$ cat config.mk
export PLATFORM = ihp-sg13g2
export DESIGN_NAME = lz4_seq_encoder_flat
export DESIGN_NICKNAME = d
export VERILOG_FILES = /design/src/rtl/lz4_seq_encoder_if.sv /design/src/rtl/lz4_seq_encoder.sv /design/src/flat_wrapper.sv
export SDC_FILE = /design/constraint.sdc
export NUM_CORES = 1
export LEC_CHECK = 0
export BUFFER_PORTS_ARGS = -buffer_cell sg13g2_buf_4
export CORE_MARGIN = 24
export CORE_UTILIZATION = 45
export DETAILED_ROUTE_END_ITERATION = 10
export PLACE_DENSITY_LB_ADDON = 0.08
export SLEW_MARGIN = 20
export SYNTH_ARGS = -nofsm -noshare
export SYNTH_HDL_FRONTEND = slang
export SYNTH_SLANG_ARGS = --single-unit
$ cat constraint.sdc
create_clock -name clk -period 2.8 [get_ports clk]
set_input_delay 0.28 -clock clk [delete_from_list [all_inputs] [get_ports clk]]
set_output_delay 0.28 -clock clk [all_outputs]
set_load 0.05 [all_outputs]
$ cat src/rtl/lz4_seq_encoder_if.sv
// Handshake bundle around the LZ4 sequence encoder: descriptor FIFO read port,
// literal byte stream in, encoded byte stream out.
interface lz4_seq_encoder_if;
    logic [46:0] fifo_dout;
    logic        fifo_empty;
    logic        fifo_valid;
    logic        fifo_rd_en;
    logic [7:0]  lit_data;
    logic        lit_valid;
    logic        lit_ready;
    logic [7:0]  out_data;
    logic        out_valid;
    logic        out_ready;
    logic        out_last;

    modport master (
        input  fifo_dout, fifo_empty, fifo_valid, lit_data, lit_valid, out_ready,
        output fifo_rd_en, lit_ready, out_data, out_valid, out_last
    );

    modport slave (
        output fifo_dout, fifo_empty, fifo_valid, lit_data, lit_valid, out_ready,
        input  fifo_rd_en, lit_ready, out_data, out_valid, out_last
    );
endinterface

$ cat src/rtl/lz4_seq_encoder.sv
// Serialises one LZ4 sequence descriptor plus its literal bytes into the LZ4
// block byte format through a single registered output byte.
module lz4_seq_encoder #(
    parameter int LIT_W     = 14,
    parameter int ML_W      = 16,
    parameter int MIN_MATCH = 4
) (
    input  logic                clk,
    input  logic                rst,
    lz4_seq_encoder_if.master   bus,
    output logic                busy,
    output logic                err
);
    localparam int RW = (LIT_W > ML_W) ? LIT_W : ML_W;

    typedef enum logic [3:0] {
        S_IDLE, S_POP, S_WAIT, S_TOKEN, S_LEXT, S_LIT, S_OFF_LO, S_OFF_HI, S_MEXT
    } state_t;

    state_t state, state_n;

    logic [LIT_W-1:0] ll_q, cnt_q, cnt_n;
    logic [ML_W-1:0]  ml_q;
    logic [15:0]      off_q;
    logic             last_q;
    logic [RW-1:0]    rem_q, rem_n;
    logic [7:0]       out_data_q;
    logic             out_valid_q, out_last_q, err_q;

    logic             free, load, load_last, capture, rd_en, lit_rdy;
    logic [7:0]       load_byte;

    logic [LIT_W-1:0] f_ll;
    logic [ML_W-1:0]  f_ml;
    logic [15:0]      f_off;
    logic             f_last;
    logic             ll_big, ml_big, rem_big;
    logic [3:0]       tok_hi, tok_lo;

    assign f_last = bus.fifo_dout[46];
    assign f_ll   = bus.fifo_dout[32 +: LIT_W];
    assign f_off  = bus.fifo_dout[31:16];
    assign f_ml   = bus.fifo_dout[ML_W-1:0];

    assign ll_big  = ll_q >= LIT_W'(15);
    assign ml_big  = ml_q >= ML_W'(15);
    assign rem_big = rem_q >= RW'(255);
    assign tok_hi  = ll_big ? 4'hF : ll_q[3:0];
    assign tok_lo  = last_q ? 4'h0 : (ml_big ? 4'hF : ml_q[3:0]);

    // The output register is free when empty or being drained this cycle.
    assign free = !out_valid_q || bus.out_ready;

    always_ff @(posedge clk or posedge rst) begin
        if (rst) state <= S_IDLE;
        else     state <= state_n;
    end

    always_comb begin
        state_n   = state;
        rem_n     = rem_q;
        cnt_n     = cnt_q;
        load      = 1'b0;
        load_byte = 8'h00;
        load_last = 1'b0;
        capture   = 1'b0;
        rd_en     = 1'b0;
        lit_rdy   = 1'b0;
        case (state)
            S_IDLE: begin
                if (!bus.fifo_empty) begin
                    rd_en   = 1'b1;
                    state_n = S_POP;
                end
            end
            S_POP, S_WAIT: begin
                if (bus.fifo_valid) begin
                    capture = 1'b1;
                    state_n = S_TOKEN;
                end else begin
                    state_n = S_WAIT;
                end
            end
            S_TOKEN: begin
                if (free) begin
                    load      = 1'b1;
                    load_byte = {tok_hi, tok_lo};
                    if (ll_big) begin
                        rem_n   = RW'(ll_q) - RW'(15);
                        state_n = S_LEXT;
                    end else if (ll_q != '0) begin
                        cnt_n   = ll_q;
                        state_n = S_LIT;
                    end else if (last_q) begin
                        load_last = 1'b1;
                        state_n   = S_IDLE;
                    end else begin
                        state_n = S_OFF_LO;
                    end
                end
            end
            S_LEXT, S_MEXT: begin
                if (free) begin
                    load = 1'b1;
                    if (rem_big) begin
                        load_byte = 8'hFF;
                        rem_n     = rem_q - RW'(255);
                    end else begin
                        load_byte = rem_q[7:0];
                        cnt_n     = ll_q;
                        state_n   = (state == S_LEXT) ? S_LIT : S_IDLE;
                    end
                end
            end
            S_LIT: begin
                lit_rdy = free;
                if (free && bus.lit_valid) begin
                    load      = 1'b1;
                    load_byte = bus.lit_data;
                    cnt_n     = cnt_q - LIT_W'(1);
                    if (cnt_q == LIT_W'(1)) begin
                        load_last = last_q;
                        state_n   = last_q ? S_IDLE : S_OFF_LO;
                    end
                end
            end
            S_OFF_LO: begin
                if (free) begin
                    load      = 1'b1;
                    load_byte = off_q[7:0];
                    state_n   = S_OFF_HI;
                end
            end
            S_OFF_HI: begin
                if (free) begin
                    load      = 1'b1;
                    load_byte = off_q[15:8];
                    if (ml_big) begin
                        rem_n   = RW'(ml_q) - RW'(15);
                        state_n = S_MEXT;
                    end else begin
                        state_n = S_IDLE;
                    end
                end
            end
            default: state_n = S_IDLE;
        endcase
    end

    // Descriptor capture, counters and the single registered output byte.
    always_ff @(posedge clk or posedge rst) begin
        if (rst) begin
            ll_q        <= '0;
            ml_q        <= '0;
            off_q       <= '0;
            last_q      <= 1'b0;
            rem_q       <= '0;
            cnt_q       <= '0;
            out_data_q  <= '0;
            out_valid_q <= 1'b0;
            out_last_q  <= 1'b0;
            err_q       <= 1'b0;
        end else begin
            rem_q <= rem_n;
            cnt_q <= cnt_n;
            if (capture) begin
                ll_q   <= f_ll;
                off_q  <= f_off;
                last_q <= f_last;
                ml_q   <= (f_ml < ML_W'(MIN_MATCH)) ? '0 : f_ml - ML_W'(MIN_MATCH);
                if (!f_last && ((f_ml < ML_W'(MIN_MATCH)) || (f_off == 16'h0000)))
                    err_q <= 1'b1;
            end
            if (load) begin
                out_data_q  <= load_byte;
                out_last_q  <= load_last;
                out_valid_q <= 1'b1;
            end else if (out_valid_q && bus.out_ready) begin
                out_valid_q <= 1'b0;
                out_last_q  <= 1'b0;
            end
        end
    end

    assign bus.fifo_rd_en = rd_en && !rst;
    assign bus.lit_ready  = lit_rdy;
    assign bus.out_data   = out_data_q;
    assign bus.out_valid  = out_valid_q;
    assign bus.out_last   = out_last_q;
    assign busy           = (state != S_IDLE) || out_valid_q;
    assign err            = err_q;
endmodule

$ cat src/flat_wrapper.sv
// flat-port wrapper written by rule: the top's interface ports become plain ports
module lz4_seq_encoder_flat 
#(
    parameter int LIT_W     = 14,
    parameter int ML_W      = 16,
    parameter int MIN_MATCH = 4
)
  (clk, rst, busy, err, bus_fifo_dout, bus_fifo_empty, bus_fifo_valid, bus_lit_data, bus_lit_valid, bus_out_ready, bus_fifo_rd_en, bus_lit_ready, bus_out_data, bus_out_valid, bus_out_last);
  lz4_seq_encoder_if bus_i ();
  input  logic clk;
  input  logic rst;
  output logic busy;
  output logic err;
  input wire logic [$bits(bus_i.fifo_dout)-1:0] bus_fifo_dout;
  input wire logic [$bits(bus_i.fifo_empty)-1:0] bus_fifo_empty;
  input wire logic [$bits(bus_i.fifo_valid)-1:0] bus_fifo_valid;
  input wire logic [$bits(bus_i.lit_data)-1:0] bus_lit_data;
  input wire logic [$bits(bus_i.lit_valid)-1:0] bus_lit_valid;
  input wire logic [$bits(bus_i.out_ready)-1:0] bus_out_ready;
  output wire logic [$bits(bus_i.fifo_rd_en)-1:0] bus_fifo_rd_en;
  output wire logic [$bits(bus_i.lit_ready)-1:0] bus_lit_ready;
  output wire logic [$bits(bus_i.out_data)-1:0] bus_out_data;
  output wire logic [$bits(bus_i.out_valid)-1:0] bus_out_valid;
  output wire logic [$bits(bus_i.out_last)-1:0] bus_out_last;
  assign bus_i.fifo_dout = bus_fifo_dout;
  assign bus_i.fifo_empty = bus_fifo_empty;
  assign bus_i.fifo_valid = bus_fifo_valid;
  assign bus_i.lit_data = bus_lit_data;
  assign bus_i.lit_valid = bus_lit_valid;
  assign bus_i.out_ready = bus_out_ready;
  assign bus_fifo_rd_en = bus_i.fifo_rd_en;
  assign bus_lit_ready = bus_i.lit_ready;
  assign bus_out_data = bus_i.out_data;
  assign bus_out_valid = bus_i.out_valid;
  assign bus_out_last = bus_i.out_last;
  lz4_seq_encoder #(.LIT_W(LIT_W), .ML_W(ML_W), .MIN_MATCH(MIN_MATCH)) u_core (.clk(clk), .rst(rst), .bus(bus_i), .busy(busy), .err(err));
endmodule
Word-level counts from Yosys, hierarchy flattened
Cells that the tools add are included.
{"block": "totals", "ff_bits": 92, "wordCells": 124}
{"block": "classes", "n_addsub": 5, "n_lt_le_gt_ge": 4, "eq_ne": 22, "muxes": 58, "n_reduce_logical": 24}
{"cell": "16-bit two-way mux", "count": 7}
{"cell": "14-bit two-way mux", "count": 6}
{"cell": "4-bit two-way mux", "count": 14}
{"cell": "8-bit two-way mux", "count": 6}
{"cell": "16-bit case mux with 3 select lines", "count": 1}
{"cell": "14-bit case mux with 3 select lines", "count": 1}
{"cell": "8-bit case mux with 5 select lines", "count": 1}
{"cell": "4-bit case mux with 7 select lines", "count": 1}
{"cell": "2-bit by 1-bit inequality test with 1-bit output (second input constant)", "count": 10}
{"cell": "1-bit two-way mux", "count": 17}
{"cell": "4-bit by 3-bit == test with 1-bit output (second input constant)", "count": 4}
{"cell": "16-bit by 4-bit greater-or-equal comparator with 1-bit output (second input constant)", "count": 1}
{"cell": "16-bit by 8-bit greater-or-equal comparator with 1-bit output (second input constant)", "count": 1}
{"cell": "16-bit logical NOT", "count": 1}
{"cell": "16-bit by 3-bit < comparator with 1-bit output (second input constant)", "count": 1}
{"cell": "16-bit by 3-bit subtractor with 16-bit output (second input constant)", "count": 1}
{"cell": "16-bit by 4-bit subtractor with 16-bit output (second input constant)", "count": 1}
{"cell": "16-bit by 8-bit subtractor with 16-bit output (second input constant)", "count": 1}
{"cell": "14-bit by 4-bit subtractor with 15-bit output (second input constant)", "count": 1}
{"cell": "14-bit by 1-bit == test with 1-bit output (second input constant)", "count": 1}
{"cell": "14-bit by 4-bit greater-or-equal comparator with 1-bit output (second input constant)", "count": 1}
{"cell": "7-bit AND reduction", "count": 2}
{"cell": "14-bit nonzero test", "count": 1}
{"cell": "14-bit by 1-bit subtractor with 14-bit output (second input constant)", "count": 1}
{"cell": "other kinds (17)", "count": 31}

Longest topological paths before layout
Gate-level depths: netlist (run 1).
{"block": "logic_depth", "word_depth": 6, "depth_mapped": 10}

Least setup slack after synthesis (run 1)
No wires, ideal clock.
{"block": "synth_timing", "kind": "register to register", "startpoint": "register u_core.ll_q[6]", "endpoint": "register u_core.cnt_q[4]", "setup_ps": 128, "arrival_ps": 1288, "t_required_ps": 2672, "slack_ps": 1384, "path_stages_with_launch": 9, "path_cell_list": "dfrbpq_1 > buf_8 > or4_1 > nor4_2 > nand3_1 > a221oi_1 > buf_2 > o21ai_1 > a22oi_1"}
{"block": "synth_via", "elab_chain_cells": 3}
{"element": "start, declared", "line_no": "lz4_seq_encoder.sv:22", "rtl": "logic [LIT_W-1:0] ll_q, cnt_q, cnt_n;"}
{"element": "start signal, assigned", "line_no": "lz4_seq_encoder.sv:167", "rtl": "ll_q <= f_ll;"}
{"element": "14-bit by 4-bit greater-or-equal comparator with 1-bit output or 14-bit nonzero test (tied branches)", "line_no": "lz4_seq_encoder.sv:45, lz4_seq_encoder.sv:91"}
{"element": "2-bit inequality test (no line) or 2-bit by 1-bit inequality test with 1-bit output (tied branches)"}
{"element": "7-bit AND reduction (no line) (*)"}
{"element": "end signal, assigned", "line_no": "lz4_seq_encoder.sv:165", "rtl": "cnt_q <= cnt_n;"}
{"element": "end, declared", "line_no": "lz4_seq_encoder.sv:22"}
Every way passes the cells marked *; elsewhere a longest branch is shown, timed or not.
A chain may end at the register's enable or synchronous reset.

Worst setup path in the final report (run 1)
{"block": "layout_timing", "startpoint": "register u_core.ll_q[9]", "endpoint": "register u_core.cnt_q[5]"}
The elaborated chain is that of the path after synthesis.

==> results.json, run 1 <==
{
  "status": "finished with violations",
  "violations": "max-fanout violations",
  "drive_above_1_share_pct": 13.6,
  "drv_cap": 0,
  "grt_first_pass_wirelength_mm": 35.0,
  "syn_to_final_growth_pct": 15.2,
  "nFillCells": 1266,
  "syn_area_um2": 10500,
  "numClockSinks": 92,
  "path_class": "reg2reg",
  "finish.utilization_pct": 53.7,
  "powerDensity_nw_per_um2": 561,
  "yosysWarnings": 1,
  "drt_wl_total_mm": 22.4,
  "seq_area_frac_synth_pct": 43.1,
  "worstPathMaxFanout": 8,
  "crit_start": "u_core.ll_q[9]",
  "hold_start": "bus_fifo_dout[2]",
  "grt_pass1_vias": 5214,
  "cts_root_buffer": "buf_8",
  "grt_max_degree": 17,
  "die_y_um": 200,
  "finClkSkew_ps": 6.21,
  "htree_num_levels": 4,
  "syn_inst": 657,
  "setup_viol": 0,
  "multi_input_area_um2": 5170,
  "r2r_cells": 8,
  "synth_flop_cell": "dfrbpq_1",
  "hpwl_mm": 18.2,
  "finalHoldViolations": 0,
  "wl_per_cell_um": 29.8,
  "yosys.area.top_type": "dfrbpq_1",
  "crit_required_ps": 2990,
  "rows": 39,
  "clk_latency_ps": 300,
  "startpoint_type": "flip-flop",
  "core_area_um2": 22400,
  "critPathMaxStageDelay_ps": 350,
  "cp.depth": 8,
  "yosysTopAreaCellShare_pct": 43.1,
  "grt_usage_pct": 7.67,
  "drc": 0,
  "hp-class": "in2reg",
  "overflow": 0,
  "grtUsagemetal4_pct": 0.0556,
  "power.leakage_nw": 725,
  "num_vias": 5132,
  "taps": 0,
  "slowest_stage": "a221oi_1",
  "fp.dieW_um": 200,
  "first_pass_iters": 4,
  "cts_buffer_depth": 2,
  "tightest_slew_ps": 384,
  "relSlewSlack_pct": 84.7,
  "cts_hold_buf": 0,
  "worstPathCellList": "or4_1 -> nor4_2 -> nand3_1 -> a221oi_1 -> buf_2 -> buf_1 -> nor2b_1 -> a21o_1",
  "fin_nets": 811,
  "crit_buf_inv": 2,
  "fmax_mhz": 492,
  "cts_tree": "built",
  "ys_seq_elements": 92,
  "layout_commonest_cell": "o21ai_1",
  "whs_path_depth": 2,
  "syn-num-nets": 718,
  "layout_common_cells": "o21ai_1 (93), dfrbpq_1 (92), buf_4 (74), buf_1 (57), nand2_1 (50)",
  "gp_congestion": 0.530,
  "cp_top_family": "simple AND/OR/NAND/NOR gates",
  "dpl-instance-area_um2": 11300,
  "report.final.slew_viol_count": 0,
  "design_area_um2": 12100,
  "antenna_found_initial": 0,
  "start_util_pct": 46.6,
  "cts.clk_slew.worst_paths_ps": 30,
  "num_antenna_cells": 0,
  "vdd_drop_max_uv": 8220,
  "seq_area_um2": 4510,
  "avgSynthCellArea_um2": 15.9,
  "grt_util_metal3_pct": 12.5,
  "cp-end-kind": "flip-flop",
  "ioPinCount": 75,
  "dieArea_um2": 40200,
  "setup_tns_ps": 0,
  "fin_crit_ps": 2030,
  "reg2reg_from": "u_core.ll_q[9]",
  "fin_crit_sh_pct": 72.6,
  "cts_inserted_buffers": 17,
  "ant_nets": 0,
  "portBuffers": 74,
  "synthTopCellsByArea": "dfrbpq_1 (43%), o21ai_1 (8.1%), mux2_1 (7.1%)",
  "rsz0062_at_grt": "false",
  "post-cts-setup-buffer-count": 0,
  "crit_arrival_ps": 2220,
  "synthDistinctLibCells": 35,
  "vias_per_cell": 6.82,
  "drv_fanout": 1,
  "busiest_layer": "Metal2",
  "post_cts_resized": 0,
  "gr-usage-metal2_pct": 18.8,
  "drt_iter0_drc": 363
}
## routing by layer
layer | share of wire (%) | wire (um) | vias to the layer above
Metal4 | 2.2 | 504 | 5
Metal2 | 52 | 11700 | 2390
Metal1 | - | - | 2614
Metal3 | 45 | 10200 | 123
Metal5 | 0.21 | 48 | -
## Yosys cell counts, drive strengths merged (7+ instances only)
cell	n
a21o	9
a21oi	41
a221oi	18
a22oi	22
and2	16
buf	58
dfrbpq	92
inv	21
mux2	42
nand2	50
nand2b	20
nand3	25
nand3b	7
nand4	11
nor2	32
nor2b	10
nor3	16
nor4	22
o21ai	93
or2	12
xnor2	15
xor2	10
## cell families after synthesis
kind of cell / after synthesis / synth area share [%]
mux: 42 / 7.30
compound gates: 183 / 17.5
simple gates: 236 / 21.1
flops: 92 / 43.1
buf+inv: 79 / 7.53
xor+xnor: 25 / 3.47
## registers in the layout (all words and copies together) (netlist names)
name,flops
u_core.err,1
u_core.bus.out_last,1
u_core.bus.out_data,8
u_core.ml_q,16
u_core.rem_q,16
u_core.bus.out_valid,1
u_core.state,4
u_core.last_q,1
u_core.off_q,16
u_core.ll_q,14
u_core.cnt_q,14
## worst register-to-register path, delay by kind of cell, from the launching register on
kind | cells | stage delay, ps
buf+inv | 2 | 380
simple gates | 4 | 910
compound gates | 2 | 430
flops | 1 | 210
## worst paths after layout
check	to	slack [ps]
setup / recovery	u_core.cnt_q[5]	770
hold / removal	u_core.ml_q[2]	160
setup reg to reg	u_core.cnt_q[5]	770
hold reg to reg	u_core.rem_q[11]	300
max in group asynchronous	u_core.off_q[8]	1770
min in group asynchronous	u_core.cnt_q[11]	260
## through the flow
step | power, mW | hold slack [ps] | instances | worst slack (ps)
after floorplan | 4.98 | 270 | 657 | 724
final | 6.76 | 157 | 752 | 766
after global placement | 5.47 | 285 | 731 | 864
after global routing | 7.15 | 117 | 752 | 577
after CTS | 6.79 | 145 | 752 | 769
after detailed placement | 5.50 | 289 | 731 | 788
## layout make-up
| cell class | instances | area share (%) |
|---|---|---|
| Timing Repair Buffer | 132 | 12.4 |
| Multi-Input combinational cell | 486 | 42.9 |
| Clock buffer | 17 | 6.22 |
| Clock inverter | 4 | 0.181 |
| Sequential cell | 92 | 37.4 |
| Inverter | 21 | 0.948 |
## power by group
group          total (mW)  internal (mW)  switching [mW]
Combinational        2.38           1.08            1.30
Sequential           3.12           2.69           0.430
Clock                1.26          0.859           0.399
Total                6.76           4.63            2.13
No activity file was read; power rests on OpenSTA's default activity.
==> run 2: changes to the inputs <==
- clock period: 2.8 -> 2.1 ns (I/O delays scaled with it)
==> results.json, run 2 (synthesized netlist as in run 1, its figures left out) <==
{
  "drt_iter0_drc": 267,
  "slowest_stage": "or4_1",
  "post_cts_resized": 0,
  "rows": 39,
  "worstPathCellList": "or4_1 -> nor4_2 -> nand3_1 -> a221oi_1 -> buf_2 -> buf_1 -> buf_1 -> a21oi_1 -> a21oi_1",
  "finish.utilization_pct": 54.1,
  "hpwl_mm": 18.0,
  "cts_buffer_depth": 2,
  "vias_per_cell": 6.81,
  "fp.dieW_um": 200,
  "hp-class": "in2reg",
  "finClkSkew_ps": 6.85,
  "finalHoldViolations": 0,
  "die_y_um": 200,
  "grt_usage_pct": 7.59,
  "overflow": 0,
  "largestRegisters": "u_core.ml_q x16, u_core.off_q x16, u_core.rem_q x16",
  "cts_root_buffer": "buf_8",
  "grt_first_pass_wirelength_mm": 34.8,
  "report.final.slew_viol_count": 0,
  "setup_slack_ps": 251,
  "rrSetupSlack_ps": 250,
  "taps": 0,
  "crit_required_ps": 2270,
  "r2r_cells": 9,
  "cts_inserted_buffers": 17,
  "start_util_pct": 46.6,
  "powerDensity_nw_per_um2": 748,
  "gp_congestion": 0.532,
  "relSlewSlack_pct": 83.3,
  "cp-end-kind": "flip-flop",
  "setup_tns_ps": 0,
  "violations": "max-fanout violations",
  "htree_num_levels": 4,
  "nFillCells": 1250,
  "cts.clk_slew.worst_paths_ps": 30,
  "portBuffers": 74,
  "fin_crit_ps": 1850,
  "hold-path-endpoint": "u_core.ml_q[0]",
  "hold_start": "bus_fifo_dout[0]",
  "cts_hold_buf": 0,
  "status": "finished with violations",
  "fmax_mhz": 541,
  "syn_to_final_growth_pct": 15.9,
  "num_vias": 5166,
  "worstPathMaxFanout": 8,
  "vdd_drop_max_uv": 14300,
  "critPathMaxStageDelay_ps": 270,
  "tightest_slew_ps": 419,
  "grt_max_degree": 17,
  "post-cts-setup-buffer-count": 0,
  "whs_path_depth": 3,
  "wl_per_cell_um": 29.6,
  "drv_cap": 0,
  "ant_nets": 0,
  "first_pass_iters": 4,
  "clk_latency_ps": 300,
  "fin_crit_sh_pct": 88.1,
  "rsz0062_at_grt": "false",
  "grt_pass1_vias": 5280,
  "drt_wl_total_mm": 22.5,
  "layout_commonest_cell": "o21ai_1",
  "num_antenna_cells": 0,
  "antenna_found_initial": 0,
  "drv_fanout": 1,
  "r2r_end": "u_core.cnt_q[9]",
  "path_class": "reg2reg",
  "fin_nets": 818,
  "cts_tree": "built",
  "startpoint_type": "flip-flop",
  "crit_arrival_ps": 2020,
  "core_area_um2": 22400,
  "drc": 0,
  "reg2reg_from": "u_core.ll_q[9]",
  "power.leakage_nw": 723,
  "numClockSinks": 92,
  "ioPinCount": 75,
  "drive_above_1_share_pct": 14.1,
  "dp_slack_ps": 252,
  "setup_viol": 0,
  "dieArea_um2": 40200,
  "layout_common_cells": "o21ai_1 (93), dfrbpq_1 (92), buf_4 (76), buf_1 (59), nand2_1 (50)"
}
run 2: cell count changes in the layout (fill, tap and decap cells not counted), sizes merged:
cell	before	now
buf	149	156
run 2: layer usage:
| metal | up-vias | GRT usage (%) | wire length, um |
|---|---|---|---|
| Metal1 | 2631 | - | - |
| Metal2 | 2399 | 18.5 | 11400 |
| Metal5 | - | 0 | 6 |
| Metal3 | 134 | 12.4 | 10300 |
| Metal4 | 2 | 0.122 | 765 |
run 2: how the worst max path moves through the flow:
stage,from,endpoint
after floorplan,rst,u_core.bus.out_data[0]
after global placement,u_core.ll_q[9],u_core.cnt_q[9]
after detailed placement,u_core.ll_q[9],u_core.cnt_q[9]
after CTS,u_core.ll_q[9],u_core.cnt_q[9]
after global routing,u_core.ll_q[8],u_core.cnt_q[9]
final,u_core.ll_q[9],u_core.cnt_q[9]
run 2: stage by stage:
step	std cells	hold WS [ps]	cell area (um2)	power [mW]
5_1_grt	759	74.6	12100	9.59
2_1_floorplan	657	270	10500	6.65
3_3_place_gp	738	289	11400	7.34
6_report	759	94.9	12100	9.07
4_1_cts	759	77.1	12100	9.10
3_5_place_dp	738	290	11400	7.37
run 2: power breakdown:
| group | switching (mW) | total, mW | internal (mW) |
|---|---|---|---|
| Clock | 0.547 | 1.69 | 1.14 |
| Combinational | 1.77 | 3.25 | 1.48 |
| Sequential | 0.547 | 4.14 | 3.59 |
run 2: critical path: cells and delay by family (launching register included):
| kind | cells | cell delay [ps] |
|---|---|---|
| compound gates | 3 | 330 |
| buf+inv | 3 | 450 |
| flops | 1 | 210 |
| simple gates | 3 | 720 |
run 2: layout make-up:
| type | count | area, um2 | share of cell area [%] |
|---|---|---|---|
| clock buffer | 17 | 749 | 6.18 |
| clock inverter | 4 | 21.8 | 0.180 |
| timing repair buffer | 139 | 1570 | 12.9 |
| sequential | 92 | 4510 | 37.2 |
| inverter | 21 | 114 | 0.943 |
| multi-input combinational | 486 | 5170 | 42.6 |
==> run 3: changes to the inputs <==
- RECOVER_POWER: default -> 25
==> results.json, run 3 (synthesized netlist as in run 1, its figures left out) <==
{
  "pwr-share-comb_pct": 35.8,
  "finClkSkew_ps": 6.51,
  "multi_input_area_um2": 5170,
  "grt_util_metal3_pct": 12.4,
  "drv_cap": 0,
  "tightest_slew_ps": 421,
  "grt_pass1_vias": 5280,
  "post_cts_resized": 0,
  "dpl-instance-area_um2": 11400,
  "num_vias": 5196,
  "finalHoldViolations": 0,
  "cts_inserted_buffers": 17,
  "relSlewSlack_pct": 83.2,
  "switching_share_pct": 31.5,
  "die_y_um": 200,
  "numClockSinks": 92,
  "clk_latency_ps": 300,
  "finalNonFillerCells": 759,
  "nFillCells": 1250,
  "taps": 0,
  "power.leakage_nw": 723,
  "intPower_mw": 6.21,
  "ioPinCount": 75,
  "largestRegisters": "u_core.ml_q x16, u_core.off_q x16, u_core.rem_q x16",
  "path_class": "reg2reg",
  "report.final.slew_viol_count": 0,
  "gr-usage-metal2_pct": 18.5,
  "post-cts-setup-buffer-count": 0,
  "switchingPower_mw": 2.86,
  "cts.clk_slew.worst_paths_ps": 30,
  "vias_per_cell": 6.85,
  "hp-class": "in2reg",
  "worstPathMaxFanout": 8,
  "design_area_um2": 12100,
  "powerDensity_nw_per_um2": 748,
  "clkPwrFrac_pct": 18.7,
  "num_antenna_cells": 0,
  "status": "finished with violations",
  "finalPower_mw": 9.07,
  "hold-path-endpoint": "u_core.ml_q[0]",
  "syn_to_final_growth_pct": 15.9,
  "fin_crit_ps": 1850,
  "cts_root_buffer": "buf_8",
  "cts_hold_buf": 0,
  "start_util_pct": 46.6,
  "cts_tree": "built",
  "busiest_layer": "Metal2",
  "startpoint_type": "flip-flop",
  "drv_fanout": 1,
  "overflow": 0,
  "first_pass_iters": 4,
  "drive_above_1_share_pct": 14.0,
  "cp-end-kind": "flip-flop",
  "setup_slack_ps": 254,
  "gp_congestion": 0.532,
  "htree_num_levels": 4,
  "placed_cells": 738,
  "vdd_drop_max_uv": 14300,
  "core_area_um2": 22400,
  "dieArea_um2": 40200,
  "portBuffers": 74,
  "fp.dieW_um": 200,
  "dp_slack_ps": 252,
  "drt_iter0_drc": 282,
  "finish.utilization_pct": 54.1,
  "r2r_end": "u_core.cnt_q[9]",
  "drc": 0,
  "layout_common_cells": "o21ai_1 (93), dfrbpq_1 (92), buf_4 (75), buf_1 (59), nand2_1 (50)",
  "ant_nets": 0,
  "violations": "max-fanout violations",
  "antenna_found_initial": 0,
  "grtUsagemetal4_pct": 0.122,
  "grt_usage_pct": 7.59,
  "cts_buffer_depth": 2,
  "p_seq_share_pct": 45.6,
  "rsz0062_at_grt": "false",
  "crit_arrival_ps": 2020,
  "layout_commonest_cell": "o21ai_1",
  "crit_required_ps": 2270,
  "hold-worst-slack_ps": 93.5,
  "fin_nets": 818,
  "wl_per_cell_um": 29.6,
  "hpwl_mm": 18.0,
  "reg2reg_from": "u_core.ll_q[9]",
  "fmax_mhz": 542,
  "seq_area_um2": 4510,
  "fin_crit_sh_pct": 87.9,
  "rrSetupSlack_ps": 250,
  "drt_wl_total_mm": 22.5,
  "grt_max_degree": 17,
  "hold_start": "bus_fifo_dout[0]",
  "setup_viol": 0,
  "setup_tns_ps": 0,
  "whs_path_depth": 3,
  "rows": 39,
  "grt_first_pass_wirelength_mm": 34.8,
  "r2r_cells": 9
}
run 3: routing by layer:
layer,vias to the layer above,wire (um)
Metal1,2630,-
Metal2,2417,11300
Metal3,149,10300
Metal4,0,867
Metal5,-,0
run 3: layout make-up:
class	instances	area share [%]
multi-input combinational	486	42.6
sequential	92	37.2
timing repair buffer	139	12.9
clock buffer	17	6.18
inverter	21	0.943
clock inverter	4	0.180
run 3: power by group through the flow:
stage	Sequential, mW	Clock (mW)	Combinational, mW
2_1_floorplan	4.04	0	2.60
5_1_grt	4.23	1.78	3.58
3_5_place_dp	4.16	0	3.21
3_3_place_gp	4.14	0	3.19
6_report	4.13	1.69	3.24
4_1_cts	4.14	1.72	3.25
run 3: worst max-delay path, stage by stage (launching register included):
cell      delay, ps
dfrbpq_1        210
or4_1           270
nor4_2          270
nand3_1         180
a221oi_1        200
buf_2           160
buf_1           160
buf_1           130
a21oi_1          70
a21oi_1          60
run 3: worst max path at each step:
stage | startpoint | to | slack, ps | cells after the start
finish | u_core.ll_q[9] | u_core.cnt_q[9] | 250 | 9
global route | u_core.ll_q[8] | u_core.cnt_q[9] | 8 | 9
CTS | u_core.ll_q[9] | u_core.cnt_q[9] | 240 | 9
detailed placement | u_core.ll_q[9] | u_core.cnt_q[9] | 250 | 9
global placement | u_core.ll_q[9] | u_core.cnt_q[9] | 310 | 9
floorplan | rst | u_core.bus.out_data[0] | 90 | 1
